### config.mk
export PLATFORM = ihp-sg13g2
export DESIGN_NAME = fp_norm_round
export DESIGN_NICKNAME = d
export VERILOG_FILES = /design/src/rtl/fp_norm_round.sv
export SDC_FILE = /design/constraint.sdc
export NUM_CORES = 1
export LEC_CHECK = 0
export BUFFER_PORTS_ARGS = -buffer_cell sg13g2_buf_2
export CORE_MARGIN = 22
export CORE_UTILIZATION = 54
export CTS_CLUSTER_SIZE = 7
export DETAILED_ROUTE_END_ITERATION = 6
export HOLD_SLACK_MARGIN = 0.06
export PLACE_DENSITY_LB_ADDON = 0.05
export SYNTH_ARGS = -nofsm -noshare
export SYNTH_HDL_FRONTEND = slang
export SYNTH_SLANG_ARGS = --single-unit
### constraint.sdc
create_clock -name clk -period 1.65 [get_ports clk]
set_input_delay 0.33 -clock clk [delete_from_list [all_inputs] [get_ports clk]]
set_output_delay 0.33 -clock clk [all_outputs]
set_load 0.01 [all_outputs]
### src/rtl/fp_norm_round.sv
// rtl/fp_norm_round.sv - FP32 add/sub back end: normalise, round and pack with fflags
// One operation in flight; left normalisation walks SHIFT_STEP or 1 bit per cycle.
module fp_norm_round #(
    parameter int EXP_W      = 8,
    parameter int FRAC_W     = 23,
    parameter int SHIFT_STEP = 8
) (
    input  logic                    clk,
    input  logic                    reset,
    input  logic                    in_valid,
    output logic                    in_ready,
    input  logic                    sign_in,
    input  logic                    eff_sub_in,
    input  logic [EXP_W-1:0]        exp_in,
    input  logic [2*FRAC_W+1:0]     mantissa_in,
    input  logic                    carry_in,
    input  logic [2:0]              grs_in,
    input  logic [2:0]              rm_in,
    output logic                    out_valid,
    input  logic                    out_ready,
    output logic [EXP_W+FRAC_W:0]   result,
    output logic [4:0]              fflags
);

    localparam int MW  = 2*FRAC_W + 2;
    localparam int TOP = MW - 1;
    localparam int EW  = EXP_W + 2;
    localparam logic signed [EW-1:0] EMAX = EW'((1 << EXP_W) - 1);
    localparam logic signed [EW-1:0] EONE = EW'(1);
    localparam logic signed [EW-1:0] ESTEP = EW'(SHIFT_STEP);

    localparam logic [2:0] RM_RTZ = 3'b001;
    localparam logic [2:0] RM_RDN = 3'b010;
    localparam logic [2:0] RM_RUP = 3'b011;
    localparam logic [2:0] RM_RMM = 3'b100;

    typedef enum logic [1:0] {S_IDLE, S_NORM, S_ROUND, S_DONE} state_t;

    state_t                  state_q, state_d;
    logic [MW:0]             w_q, w_d;
    logic signed [EW-1:0]    e_q, e_d;
    logic                    stk_q, stk_d;
    logic                    sign_q, sign_d;
    logic [2:0]              rm_q, rm_d;
    logic [EXP_W+FRAC_W:0]   result_q, result_d;
    logic [4:0]              fflags_q, fflags_d;

    logic                    grs_unused;
    logic [EXP_W-1:0]        exp_clamp;

    logic [FRAC_W-1:0]       frac, frac_fin;
    logic                    g, r, s, nx, inc, norm, ovf, ovf_max, uf;
    logic [FRAC_W+1:0]       msum;
    logic signed [EW-1:0]    e_fin;
    logic [EXP_W-1:0]        exp_field;
    logic [EXP_W+FRAC_W:0]   rnd_res;

    assign grs_unused = ^grs_in[2:1];
    assign exp_clamp  = (exp_in == '0) ? EXP_W'(1) : exp_in;

    always_ff @(posedge clk) begin
        if (reset) begin
            state_q  <= S_IDLE;
            w_q      <= '0;
            e_q      <= '0;
            stk_q    <= 1'b0;
            sign_q   <= 1'b0;
            rm_q     <= '0;
            result_q <= '0;
            fflags_q <= '0;
        end else begin
            state_q  <= state_d;
            w_q      <= w_d;
            e_q      <= e_d;
            stk_q    <= stk_d;
            sign_q   <= sign_d;
            rm_q     <= rm_d;
            result_q <= result_d;
            fflags_q <= fflags_d;
        end
    end

    // Rounding datapath; only consumed in ROUND.
    always_comb begin
        frac = w_q[TOP-1 -: FRAC_W];
        g    = w_q[TOP-FRAC_W-1];
        r    = w_q[TOP-FRAC_W-2];
        s    = (|w_q[TOP-FRAC_W-3:0]) | stk_q;
        nx   = g | r | s;
        case (rm_q)
            RM_RTZ:  inc = 1'b0;
            RM_RDN:  inc = sign_q & nx;
            RM_RUP:  inc = ~sign_q & nx;
            RM_RMM:  inc = g;
            default: inc = g & (r | s | frac[0]);
        endcase
        msum = {1'b0, w_q[TOP], frac} + (FRAC_W+2)'(inc);
        if (msum[FRAC_W+1]) begin
            e_fin    = e_q + EONE;
            frac_fin = '0;
            norm     = 1'b1;
        end else begin
            // a denormal carrying into the hidden bit lands on exponent 1 here
            e_fin    = e_q;
            frac_fin = msum[FRAC_W-1:0];
            norm     = msum[FRAC_W];
        end
        ovf       = norm && (e_fin >= EMAX);
        exp_field = norm ? e_fin[EXP_W-1:0] : '0;
        case (rm_q)
            RM_RTZ:  ovf_max = 1'b1;
            RM_RDN:  ovf_max = ~sign_q;
            RM_RUP:  ovf_max = sign_q;
            default: ovf_max = 1'b0;
        endcase
        if (ovf && ovf_max)
            rnd_res = {sign_q, {{(EXP_W-1){1'b1}}, 1'b0}, {FRAC_W{1'b1}}};
        else if (ovf)
            rnd_res = {sign_q, {EXP_W{1'b1}}, {FRAC_W{1'b0}}};
        else
            rnd_res = {sign_q, exp_field, frac_fin};
        uf = ~ovf && (exp_field == '0) && nx;
    end

    always_comb begin
        state_d  = state_q;
        w_d      = w_q;
        e_d      = e_q;
        stk_d    = stk_q;
        sign_d   = sign_q;
        rm_d     = rm_q;
        result_d = result_q;
        fflags_d = fflags_q;
        case (state_q)
            S_IDLE: begin
                if (in_valid) begin
                    w_d    = {carry_in, mantissa_in};
                    e_d    = $signed({2'b00, exp_clamp});
                    stk_d  = grs_in[0];
                    sign_d = sign_in;
                    rm_d   = rm_in;
                    if (carry_in) begin
                        w_d     = {1'b0, carry_in, mantissa_in[TOP:1]};
                        stk_d   = grs_in[0] | mantissa_in[0];
                        e_d     = $signed({2'b00, exp_clamp}) + EONE;
                        state_d = S_ROUND;
                    end else if (mantissa_in == '0) begin
                        sign_d  = eff_sub_in ? (rm_in == RM_RDN) : sign_in;
                        state_d = S_ROUND;
                    end else if (mantissa_in[TOP]) begin
                        state_d = S_ROUND;
                    end else begin
                        state_d = S_NORM;
                    end
                end
            end
            S_NORM: begin
                if (w_q[TOP] || e_q == EONE) begin
                    state_d = S_ROUND;
                end else begin
                    if (w_q[TOP -: SHIFT_STEP] == '0 && e_q > ESTEP) begin
                        w_d = w_q << SHIFT_STEP;
                        e_d = e_q - ESTEP;
                    end else begin
                        w_d = w_q << 1;
                        e_d = e_q - EONE;
                    end
                    // leave as soon as the step itself reaches the target
                    if (w_d[TOP] || e_d == EONE)
                        state_d = S_ROUND;
                end
            end
            S_ROUND: begin
                result_d = rnd_res;
                fflags_d = {2'b00, ovf, uf, nx | ovf};
                state_d  = S_DONE;
            end
            S_DONE: begin
                if (out_ready)
                    state_d = S_IDLE;
            end
            default: state_d = S_IDLE;
        endcase
    end

    assign in_ready  = (state_q == S_IDLE);
    assign out_valid = (state_q == S_DONE);
    assign result    = result_q;
    assign fflags    = fflags_q;

endmodule
; ---- After elaboration in Yosys (flattened, before gate mapping)
; Index checks and enable logic that the tools add are counted.
[word_totals]
register_bits = 100
out_inout_bits = 39
elab_cells = 93
input_bits = 69
[classes]
n_reduce_logical = 17
muxes = 35
addsub = 5
n_eq_ne = 14
magnitude_cmp = 2
n_bitwise = 12
[ops]
columns = cell, count
row1 = 48-bit 2-to-1 mux, 6
row2 = 48-bit case mux with 2 select lines, 1
row3 = 31-bit 2-to-1 mux, 2
row4 = 10-bit 2-to-1 mux, 6
row5 = 48-bit zero test, 1
row6 = 24-bit by 1-bit adder with 25-bit output, 1
row7 = 8-bit zero test, 3
row8 = 23-bit 2-to-1 mux, 1
row9 = 22-bit OR reduction, 1
row10 = 10-bit by 2-bit equality test with 1-bit output (second input constant), 2
row11 = 10-bit case mux with 2 select lines, 1
row12 = 8-bit 2-to-1 mux, 2
row13 = 2-bit 2-to-1 mux, 7
row14 = 10-bit by 2-bit adder with 10-bit output (second input constant), 1
row15 = 10-bit by 9-bit greater-or-equal comparator with 1-bit output (second input constant), 1
row16 = 10-bit by 5-bit > comparator with 1-bit output (second input constant), 1
row17 = 10-bit by 2-bit subtractor with 10-bit output (second input constant), 1
row18 = 10-bit by 5-bit subtractor with 10-bit output (second input constant), 1
row19 = 8-bit by 1-bit adder with 9-bit output (second input constant), 1
row20 = 3-bit by 2-bit equality test with 1-bit output (second input constant), 3
row21 = 9-bit 2-to-1 mux, 1
row22 = 2-bit case mux with 4 select lines, 1
row23 = 1-bit bitwise OR, 7
row24 = 3-bit AND reduction, 2
row25 = other kinds (17), 31

; ---- Longest topological paths before layout
; Gate-level depths: netlist (run 1).
[depth]
word_depth = 13
mapped_depth = 13
ltp_nobuf = 7

; ---- Worst setup path after synthesis (run 1)
; Ideal clock, no wire load.
[synth_path]
path_type = register to register
startpoint = reg w_q[31]
endpoint = reg fflags_q[2] (netlist: fflags[2])
path_stages_with_launch = 13
arrival_ns = 1.489
synth_period_minus_slack_ns = 1.614
t_required_ns = 1.526
setup_ns = 0.124
n_path_buf = 5
path_slack_ns = 0.036
path_cell_list = dfrbpq_1 > buf_8 > nand4_1 > nor4_2 > buf_4 > and3_1 > buf_8 > a21o_1 > nand4_1 > buf_4 > buf_8 > o21ai_1 > nor2b_1
[synth_via]
elab_chain_len = 4
elab_cells_between_ends = 5
cone_classes = 1 x add/sub / 1 x order compare / 2 x mux / 1 x reduce/logical
[synth_lines]
columns = element, line
row1 = from (decl), 40  ; logic [MW:0] w_q, w_d;
row2 = from (signal assigned), 73  ; w_q <= w_d;
row3 = 24-bit by 1-bit adder with 25-bit output *, 97  ; msum = {1'b0, w_q[TOP], frac} + (FRAC_W+2)'(inc);
row4 = 10-bit 2-to-1 mux, 98  ; if (msum[FRAC_W+1]) begin
row5 = 10-bit by 9-bit greater-or-equal comparator with 1-bit output, 108  ; ovf = norm && (e_fin >= EMAX);
row6 = 1-bit logical AND *, 108
row7 = to (signal assigned), 79  ; fflags_q <= fflags_d;
row8 = to (decl), 46  ; logic [4:0] fflags_q, fflags_d;
; Every way passes the cells marked *; elsewhere a longest branch is shown, timed or not.
; A chain may end at the register's enable or synchronous reset.

; ---- Final worst setup path (run 1)
[layout_path]
startpoint = reg rm_q[0]
endpoint = reg result_q[6] (netlist: result[6])
[layout_via]
elab_chain_len = 8
elab_cells_between_ends = 15
cone_classes = 1 x add/sub / 1 x order compare / 4 x eq/ne / 7 x mux / 2 x reduce/logical
[layout_lines]
columns = element, line
row1 = from (decl), 44  ; logic [2:0] rm_q, rm_d;
row2 = from (signal assigned), 77  ; rm_q <= rm_d;
row3 = "3-bit equality test, or another cell as far along", 90  ; case (rm_q)
row4 = 1-bit case mux with 4 select lines, 90
row5 = 24-bit by 1-bit adder with 25-bit output, 97
row6 = 10-bit 2-to-1 mux, 98
row7 = 10-bit by 9-bit greater-or-equal comparator with 1-bit output, 108
row8 = 1-bit logical AND, 108
row9 = 31-bit 2-to-1 mux or 1-bit logical AND (tied branches), "118, 116"
row10 = 31-bit 2-to-1 mux *, 116  ; if (ovf && ovf_max)
row11 = to (signal assigned), 78  ; result_q <= result_d;
row12 = to (decl), 45  ; logic [EXP_W+FRAC_W:0] result_q, result_d;
; Marks and branches as above.

==> impl_metrics.csv, run 1 <==
group,metric,value,unit
placement,hpwl,25200,um
clock_network,clkTransAtPathRegs,0.03,ns
grt,grt_pass1_wl,48000,um
route,drt_iter0_markers,351,
logic_synthesis,synth_seq_cells,100,
die,ios,108,
logic_synthesis,synth.top_cell.area_share,35.2,%
route,first_pass_iters,4,
route,wl_per_cell,22.9,um
clock_network,cts_buffers,17,
layout,final_common_cell,"buf_1",
die,well_tap_count,0,
layout,synthToLayoutAreaGrowth,23.1,%
clock_network,cts_num_sinks,100,
min_path,min_path_type,"input pin to flip-flop",
pwr,peakVddDrop,0.0105,V
logic_synthesis,seq_area_frac_synth,35.2,%
setup_path,critPathKind,"flip-flop to flip-flop",
sta,fin_crit,1.55,ns
layout,final_cell_mix,"buf_1 (157), a21oi_1 (140), nand2_1 (138)",
sta,finalSetupViolations,0,
logic_synthesis,syn_inst,1029,
die,die_h,204,um
clock_network,htree_levels,4,
grt,grt_use_total,9.72,%
route,via_count,7782,
sta,rsz0062_at_grt,"true",
setup_path,start_kind,"flip-flop",
sta,max_freq,645,MHz
grt,grt_start_max_net_pins,17,
clock_network,cts_tree,"built",
setup_path,r2r-start,"rm_q[0]",
sta,slew_violations,0,
min_path,hp-start,"rm_in[1]",
die,core_area,25500,um2
min_path,hold_depth,3,
setup_path,rr_worst_depth,10,
pwr,finalPower,8.34,mW
setup_path,cp.depth,10,
setup_path,crit_buf_inv,3,
setup_path,cp.required,1.82,ns
sta,max_slew_margin,88.5,%
route,drc,0,
sta,drv_fanout,1,
setup_path,cp_common_cell,"buf_8",
route,postRouteAntennaNets,0,
route,vias_per_cell,5.79,
setup_path,worst_setup_path_end_kind,"flip-flop",
setup_path,crit_arrival,1.72,ns
layout,drive_gt1_share,14.8,%
placement,gp_congestion,0.557,
die,die_w,204,um
grt,grt_overflow_total,0,
status,violations,"max-fanout violations",
layout,post-route-util,67.2,%
setup_path,rrSetupSlack,0.1,ns
logic_synthesis,syn-cell-area,13900,um2
grt,antenna_found_initial,0,
setup_path,critical_path.cell_chain,"xor2_1 -> nand2_1 -> a221oi_1 -> buf_8 -> buf_4 -> buf_8 -> nand4_1 -> xnor2_1 -> a21oi_2 -> nor3_2",
placement,portBuffers,103,
pwr,power_density,487,nW/um2
sta,finClkSkew,0.0102,ns
die,rows,42,
clock_network,clockBufferDepth,2,
setup_path,r2r_end,"result[6]",
grt,grt_pass1_vias,7832,
pwr,leakagePower,604,nW
setup_path,cpPeakStageDelay,0.21,ns
logic_synthesis,yosysWarnings,1,
sta,final.setup.tns,0,ns
min_path,min_delay_worst_endpoint,"rm_q[1]",
layout,nNetsFinal,1404,
logic_synthesis,synth_flop_cell,"dfrbpq_1",
status,status,"complete, but fails checks",
logic_synthesis,synth_area_per_cell,13.5,um2
layout,n_antenna_cell,0,
clock_network,holdBufCountCts,0,
sta,worstMarginPinSlew,0.289,ns
setup_path,cp_max_fo,7,
die,start_util,54.6,%
logic_synthesis,synthTopCellsByArea,"dfrbpq_1 (35%), a21oi_1 (9.2%), nand2_1 (7.2%)",
clock_network,cts_root_buffer,"buf_8",
flow_run,cap_violations,0,
die,dieArea,41800,um2
logic_synthesis,ys_types,34,
sta,hold_viol,0,
route,totalWireLength,30800,um
clock_network,clk-insertion-delay-late,0.30,ns
setup_path,critical-path-top-delay-family,"buffers and inverters",
sta,fin_crit_sh,94.0,%
setup_path,critPathSlowestCell,"a221oi_1",
logic_synthesis,yosys.area.top_type,"dfrbpq_1",
==> state kept, by name (all words and copies together) (netlist names) <==
register	flops
w_q	48
result	32
e_q	10
fflags	3
rm_q	3
state_q	2
sign_q	1
stk_q	1
==> power by group <==
group	switching (mW)	internal [mW]
logic	1.22	1.03
registers	0.145	3.72
clock network	0.744	1.47
==> cells in the mapped netlist, drive strengths merged, types with 5 or more instances <==
cell      n
a21oi   141
nand2   139
buf     120
dfrbpq  100
o21ai    80
nor2     53
nor3     50
nor2b    47
mux2     44
nand2b   40
nand3    34
nor4     28
nand4    26
and2     24
xnor2    24
and4     16
inv      13
a21o      9
and3      9
a22oi     8
or2       6
a221oi    5
nand3b    5
==> final cells by class <==
cell class                 instances  area [um2]
clock buffer                      17         749
inverter                          13        70.8
timing repair buffer             307        2690
tie                              102         740
multi-input combinational        794        7890
fill                            1367        8340
sequential                       100        4910
clock inverter                    12        65.3
==> worst register-to-register path: stages, from the launching register on <==
cell and delay [ns]:
dfrbpq_2 0.20, xor2_1 0.13, nand2_1 0.09, a221oi_1 0.21
buf_8 0.14, buf_4 0.12, buf_8 0.09, nand4_1 0.13
xnor2_1 0.15, a21oi_2 0.09, nor3_2 0.09
==> logic make-up (layout without fill, tap and decap cells) <==
kind of cell	count (synthesis)	in the layout	synth area share [%]
muxes	44	44	5.74
other	2	102	0.104
xor gates and xnor gates	28	28	2.92
and+or+nand+nor	479	479	30.9
DFF	100	100	35.2
buffers and inverters	133	349	8.69
AOI/OAI and AO/OA	243	243	16.4
==> worst max-delay path by stage <==
stage	from	slack (ns)	end
final	rm_q[0]	0.1	result[6]
after floorplan	w_q[31]	0.04	fflags[2]
after detailed placement	mantissa_in[4]	-0.03	state_q[1]
after global routing	rm_q[0]	-0.01	result[10]
after global placement	w_q[0]	0.01	result[6]
after CTS	w_q[32]	0.03	result[24]
==> layer usage <==
layer   routed length, um  part of all wire, %  up-vias  GRT usage [%]
Metal5                 40                 0.13        -              0
Metal1                  -                    -     4148              -
Metal3              13800                   45      170           15.9
Metal2              16000                   52     3461           23.8
Metal4                976                  3.2        3              0
==> metrics by stage <==
| stage | hold WS, ns | std cells | cell area, um2 | setup WS, ns |
|---|---|---|---|---|
| 5_1_grt | 0.201 | 1345 | 17100 | -0.0104 |
| 3_3_place_gp | 0.288 | 1310 | 16100 | 0.00969 |
| 2_1_floorplan | 0.283 | 1129 | 14600 | 0.0363 |
| 6_report | 0.215 | 1345 | 17100 | 0.0985 |
| 4_1_cts | 0.204 | 1341 | 16900 | 0.0303 |
| 3_5_place_dp | 0.295 | 1312 | 16100 | -0.0255 |
==> timing repair <==
item,CTS,global route
setup endpoints to repair,1,52
pin swaps,0,10
resized for setup,1,37
setup buffers,0,4
Power figures use the tool's default switching activity.
==> inputs of run 2 (changes only) <==
--- a/config.mk
+++ b/config.mk
@@ -7,7 +7,7 @@
 export LEC_CHECK = 0
 export BUFFER_PORTS_ARGS = -buffer_cell sg13g2_buf_2
 export CORE_MARGIN = 22
-export CORE_UTILIZATION = 54
+export CORE_UTILIZATION = 60
 export CTS_CLUSTER_SIZE = 7
 export DETAILED_ROUTE_END_ITERATION = 6
 export HOLD_SLACK_MARGIN = 0.06
==> constraint.sdc (replaced) <==
create_clock -name clk -period 1.71 [get_ports clk]
set_input_delay 0.342 -clock clk [delete_from_list [all_inputs] [get_ports clk]]
set_output_delay 0.342 -clock clk [all_outputs]
set_load 0.01 [all_outputs]
==> run 2 against run 1 <==
  * The run still ends with max-fanout violations unresolved
  * Combinational power decreased by 2%
  * Global-route usage grew 0.86 points
  * Critical path type unchanged
  * Cell area decreased by 0.16%
  * Power down 3.3%
  * Setup slack better by 0.0023 ns
  * Register-to-register slack about the same
  * Sequential cell count is the same
  * Sequential share of layout area hardly changed
  * Via count up 1.5%
  * First-iteration DRC count grew 26%
  * Clock skew shrank 0.0038 ns
==> impl_metrics.csv, run 2 (synthesis results as in run 1) <==
group,metric,value,unit
grt,grt_pass1_wl,47800,um
die,die_h,196,um
die,rows,40,
setup_path,cp.required,1.88,ns
grt,grt_start_max_net_pins,17,
route,drc,0,
setup_path,cp_max_fo,8,
min_path,min_path_type,"input pin to flip-flop",
layout,n_antenna_cell,0,
pwr,leakagePower,458,nW
grt,grt_overflow_total,0,
sta,worstMarginPinSlew,0.464,ns
placement,hpwl,24800,um
die,ios,108,
placement,portBuffers,103,
clock_network,cts_root_buffer,"buf_8",
clock_network,holdBufCountCts,0,
pwr,power_density,472,nW/um2
pwr,finalPower,8.07,mW
clock_network,cts_buffers,17,
sta,fin_crit_sh,94.1,%
route,postRouteAntennaNets,0,
die,die_w,196,um
layout,post-route-util,74.5,%
sta,hold_viol,0,
pwr,p_seq_share,46.1,%
pwr,p_clk_share,26.4,%
flow_run,cap_violations,0,
placement,place_area,16200,um2
placement,gp_congestion,0.549,
route,wl_per_cell,23.0,um
pwr,swShare,25.1,%
sta,drv_fanout,1,
sta,max_freq,621,MHz
status,violations,"max-fanout violations",
pwr,p_int,6.04,mW
route,vias_per_cell,5.91,
die,core_area,22900,um2
sta,fin_crit,1.61,ns
setup_path,critPathKind,"flip-flop to flip-flop",
die,well_tap_count,0,
clock_network,cts_num_sinks,100,
pwr,switchingPower,2.03,mW
sta,slew_violations,0,
sta,finalSetupViolations,0,
clock_network,clockBufferDepth,2,
clock_network,htree_levels,4,
pwr,peakVddDrop,0.0118,V
setup_path,start_kind,"flip-flop",
layout,final_cell_area,17100,um2
clock_network,cts_tree,"built",
setup_path,worst_setup_path_end_kind,"flip-flop",
die,start_util,60.6,%
placement,post-place-ws,-0.151,ns
layout,largest_register_ff_count,48,
sta,setup_slack,0.101,ns
layout,synthToLayoutAreaGrowth,23.0,%
clock_network,clk-insertion-delay-late,0.30,ns
layout,nNetsFinal,1396,
route,first_pass_iters,4,
layout,final_common_cell,"buf_1",
clock_network,clkTransAtPathRegs,0.03,ns
status,status,"complete, but fails checks",
route,totalWireLength,30700,um
setup_path,crit_arrival,1.78,ns
layout,nFillCells,1134,
grt,antenna_found_initial,0,
die,dieArea,38500,um2
sta,finClkSkew,0.00641,ns
layout,final_cell_mix,"buf_1 (149), a21oi_1 (141), nand2_1 (137)",
grt,grt_use_total,10.6,%
grt,grt_pass1_vias,7724,
route,via_count,7900,
pwr,pwr-share-comb,27.5,%
sta,max_slew_margin,81.5,%
layout,top_register,"w_q",
route,drt_iter0_markers,442,
layout,drive_gt1_share,13.8,%
==> run 2: cell count changes in the layout (fill, tap and decap cells not counted), moves of 4 or more <==
cell      previous run  this run
buf_1              157       149
buf_2              132       126
buf_8               11        18
dfrbpq_1            94        98
dfrbpq_2             6         2
nor3_1              41        45
nor3_2               9         5
==> run 2: area by class of cell <==
cell class | count | area, um2 | share of cell area, %
sequential | 100 | 4900 | 28.7
clock buffer | 17 | 749 | 4.39
tie | 102 | 740 | 4.33
timing repair buffer | 299 | 2730 | 16.0
clock inverter | 12 | 65.3 | 0.382
multi-input combinational | 794 | 7830 | 45.8
inverter | 13 | 70.8 | 0.414
==> run 2: path summary, 6_finish.rpt <==
| kind | cells past startpoint | endpoint | startpoint | slack (ns) |
|---|---|---|---|---|
| max reg2reg | 10 | result[29] | rm_q[0] | 0.10 |
| max | 10 | result[29] | rm_q[0] | 0.10 |
| min | 3 | rm_q[1] | rm_in[1] | 0.23 |
| min reg2reg | 2 | result[31] | result[31] | 0.30 |
==> run 2: power by group through the flow <==
stage	Combinational, mW	Clock (mW)	Sequential (mW)
final	2.22	2.13	3.72
after global routing	2.44	2.24	3.74
after CTS	2.19	2.17	3.71
after detailed placement	2.17	0	3.74
after global placement	2.15	0	3.73
after floorplan	1.48	0	3.72
==> run 2: stage by stage <==
| step | hold slack (ns) | cells | setup TNS, ns |
|---|---|---|---|
| after global placement | 0.290 | 1303 | -0.355 |
| after floorplan | 0.283 | 1129 | 0 |
| final | 0.232 | 1337 | 0 |
| after global routing | 0.217 | 1337 | -0.0123 |
| after detailed placement | 0.294 | 1303 | -0.382 |
| after CTS | 0.215 | 1334 | 0 |
==> run 2: per-layer routing <==
layer	vias to the layer above	GRT usage [%]	routed length (um)
Metal5	-	0	35
Metal4	2	0.0809	1230
Metal3	221	16.4	13300
Metal2	3533	27.0	16100
Metal1	4144	-	-
==> run 2: what timing repair did <==
item,in CTS,in global routing
hold endpoints to repair,0,0
resized for setup,0,15
pin swaps,2,5
endpoints found under the setup margin,20,47
setup buffers,2,3
==> run 2: critical path, stage by stage (launching register included) <==
cell	delay, ns
dfrbpq_2	0.20
xor2_1	0.16
nand2_2	0.08
a221oi_1	0.22
buf_2	0.15
buf_1	0.16
buf_1	0.12
a21oi_1	0.07
o21ai_1	0.11
and4_1	0.18
nor3_2	0.04
==> inputs of run 3 (changes only) <==
--- a/config.mk
+++ b/config.mk
@@ -6,7 +6,7 @@
 export NUM_CORES = 1
 export LEC_CHECK = 0
 export BUFFER_PORTS_ARGS = -buffer_cell sg13g2_buf_2
-export CORE_MARGIN = 22
+export CORE_MARGIN = 20
 export CORE_UTILIZATION = 60
 export CTS_CLUSTER_SIZE = 7
 export DETAILED_ROUTE_END_ITERATION = 6
==> constraint.sdc (replaced) <==
create_clock -name clk -period 1.5 [get_ports clk]
set_input_delay 0.3 -clock clk [delete_from_list [all_inputs] [get_ports clk]]
set_output_delay 0.3 -clock clk [all_outputs]
set_load 0.01 [all_outputs]
==> run 3 against run 2 <==
  * Critical path type unchanged
  * Cell area grew 9.9%
  * Clock-buffer cell count is the same
  * The run ends with max-fanout violations, negative setup slack unresolved
  * Utilization grew 9.5 points
  * Wire length grew 19%
  * Register-to-register slack lost 0.27 ns
  * Die area shrank 4.0%
  * Cell count grew 6.8%
  * Via count grew 11%
  * Non-clock buffer count grew 91
  * Critical endpoint is now fflags[2]
  * Largest power group unchanged
  * Combinational power grew 42%
==> impl_metrics.csv, run 3 (synthesis results as in run 1) <==
group,metric,value,unit
layout,largest_register_ff_count,48,
clock_network,cts_num_sinks,100,
sta,finalSetupViolations,37,
grt,grt_use_total,12.5,%
layout,final_cells,1428,
setup_path,rrSetupSlack,-0.17,ns
layout,drive_gt1_share,21.4,%
die,die_h,192,um
route,vias_per_cell,6.14,
layout,nNetsFinal,1487,
setup_path,r2r-start,"rm_q[0]",
pwr,pwr-share-comb,31.9,%
pwr,p_seq_share,43.0,%
setup_path,cp.required,1.69,ns
setup_path,start_kind,"flip-flop",
status,status,"complete, but fails checks",
grt,grt_overflow_total,0,
sta,max_slew_margin,88.4,%
sta,hold_viol,0,
route,postRouteAntennaNets,0,
clock_network,cts_tree,"built",
min_path,hp-start,"rm_in[1]",
layout,synthToLayoutAreaGrowth,35.1,%
sta,worstMarginPinSlew,0.291,ns
sta,fin_crit_sh,111,%
pwr,leakagePower,369,nW
pwr,p_int,7.24,mW
layout,top_register,"w_q",
sta,fin_hold_ws,0.195,ns
setup_path,cp_max_fo,6,
setup_path,worst_setup_path_end_kind,"flip-flop",
clock_network,clkTransAtPathRegs,0.03,ns
grt,grt_pass1_wl,53200,um
setup_path,crit_arrival,1.86,ns
sta,rsz0062_at_grt,"true",
layout,n_antenna_cell,0,
die,die_w,192,um
sta,finClkSkew,0.0157,ns
sta,setup_slack,-0.168,ns
placement,hpwl,25700,um
route,drt_iter0_markers,668,
layout,final_cell_mix,"buf_1 (215), buf_2 (140), nand2_1 (134)",
die,core_area,22400,um2
flow_run,cap_violations,0,
grt,grt_pass1_vias,8211,
pwr,swShare,26.9,%
route,totalWireLength,36500,um
die,ios,108,
route,wl_per_cell,25.6,um
min_path,min_path_type,"input pin to flip-flop",
setup_path,r2r_end,"fflags[2]",
min_path,hold_depth,3,
clock_network,clk-insertion-delay-late,0.31,ns
grt,antenna_found_initial,0,
die,dieArea,36900,um2
clock_network,htree_levels,4,
route,first_pass_iters,5,
pwr,switchingPower,2.66,mW
clock_network,clockBufferDepth,2,
sta,fin_crit,1.67,ns
pwr,peakVddDrop,0.00907,V
min_path,min_delay_worst_endpoint,"rm_q[1]",
placement,dp.cells,1368,
die,rows,39,
pwr,p_clk_share,25.1,%
clock_network,cts_root_buffer,"buf_8",
clock_network,cts_buffers,17,
setup_path,critical_path.startpoint,"rm_q[0]",
setup_path,rr_worst_depth,10,
route,via_count,8762,
sta,slew_violations,0,
layout,final_common_cell,"buf_1",
placement,portBuffers,103,
setup_path,critical_path.cell_chain,"nor2_1 -> o21ai_1 -> a221oi_1 -> buf_4 -> a21o_1 -> nand4_1 -> buf_8 -> buf_8 -> o21ai_1 -> nor2b_1",
setup_path,cpPeakStageDelay,0.20,ns
pwr,power_density,527,nW/um2
die,start_util,62.2,%
sta,drv_fanout,1,
grt,grt_start_max_net_pins,17,
die,well_tap_count,0,
sta,max_freq,600,MHz
placement,gp_congestion,0.544,
route,drc,0,
status,violations,"max-fanout violations, negative setup slack",
setup_path,critPathKind,"flip-flop to flip-flop",
setup_path,critPathSlowestCell,"dfrbpq_2",
-- run 3: power by group through the flow --
stage	Clock (mW)	Combinational, mW	Sequential, mW
after floorplan	0	1.70	4.25
after global placement	0	2.50	4.25
after detailed placement	0	2.55	4.26
after CTS	2.47	2.71	4.24
after global routing	2.61	3.40	4.28
final	2.48	3.16	4.26
-- run 3: cell type report --
cell class                      count  area [um2]
Multi-Input combinational cell    794        8380
Clock buffer                       17         749
Fill cell                         874        3580
Sequential cell                   100        4910
Inverter                           13        70.8
Clock inverter                     12        65.3
Timing Repair Buffer              390        3860
Tie cell                          102         740
-- run 3: through the flow --
stage	worst slack [ns]	util, %	setup TNS, ns	cell area, um2	total power, mW
after CTS	-0.0285	80.5	-0.501	18000	9.42
after floorplan	-0.0487	-	-0.252	14700	5.95
final	-0.168	84.0	-4.20	18800	9.90
after global routing	-0.200	84.0	-8.64	18800	10.3
after detailed placement	-0.215	74.2	-3.17	16600	6.81
after global placement	-0.157	74.2	-0.770	16600	6.75
-- run 3: worst max-delay path: cells and delay by family (launching register included) --
family                 cells  cell delay, ns
AO/OA/AOI/OAI              4            0.53
buffers and inverters      3            0.41
flip-flops                 1            0.20
AND/OR/NAND/NOR            3            0.42
-- run 3: worst max path at each step --
stage,end,slack (ns),depth (start not counted)
6_report,fflags[2],-0.17,10
5_1_grt,fflags[2],-0.20,11
4_1_cts,result[16],-0.03,10
3_5_place_dp,sign_q,-0.21,11
3_3_place_gp,state_q[1],-0.16,11
2_1_floorplan,fflags[2],-0.05,12
-- run 3: repair_timing --
action	in CTS	in global routing
setup buffers	19	14
pin swaps	36	51
setup endpoints to repair	50	92
gates resized for setup	61	99
hold buffers	0	0
-- run 3: layer usage --
layer	up-vias	wire, um	global-route usage, %
Metal1	4324	-	-
Metal2	3975	19000	33.0
Metal3	457	14500	18.0
Metal4	6	3080	0.695
Metal5	-	12	0
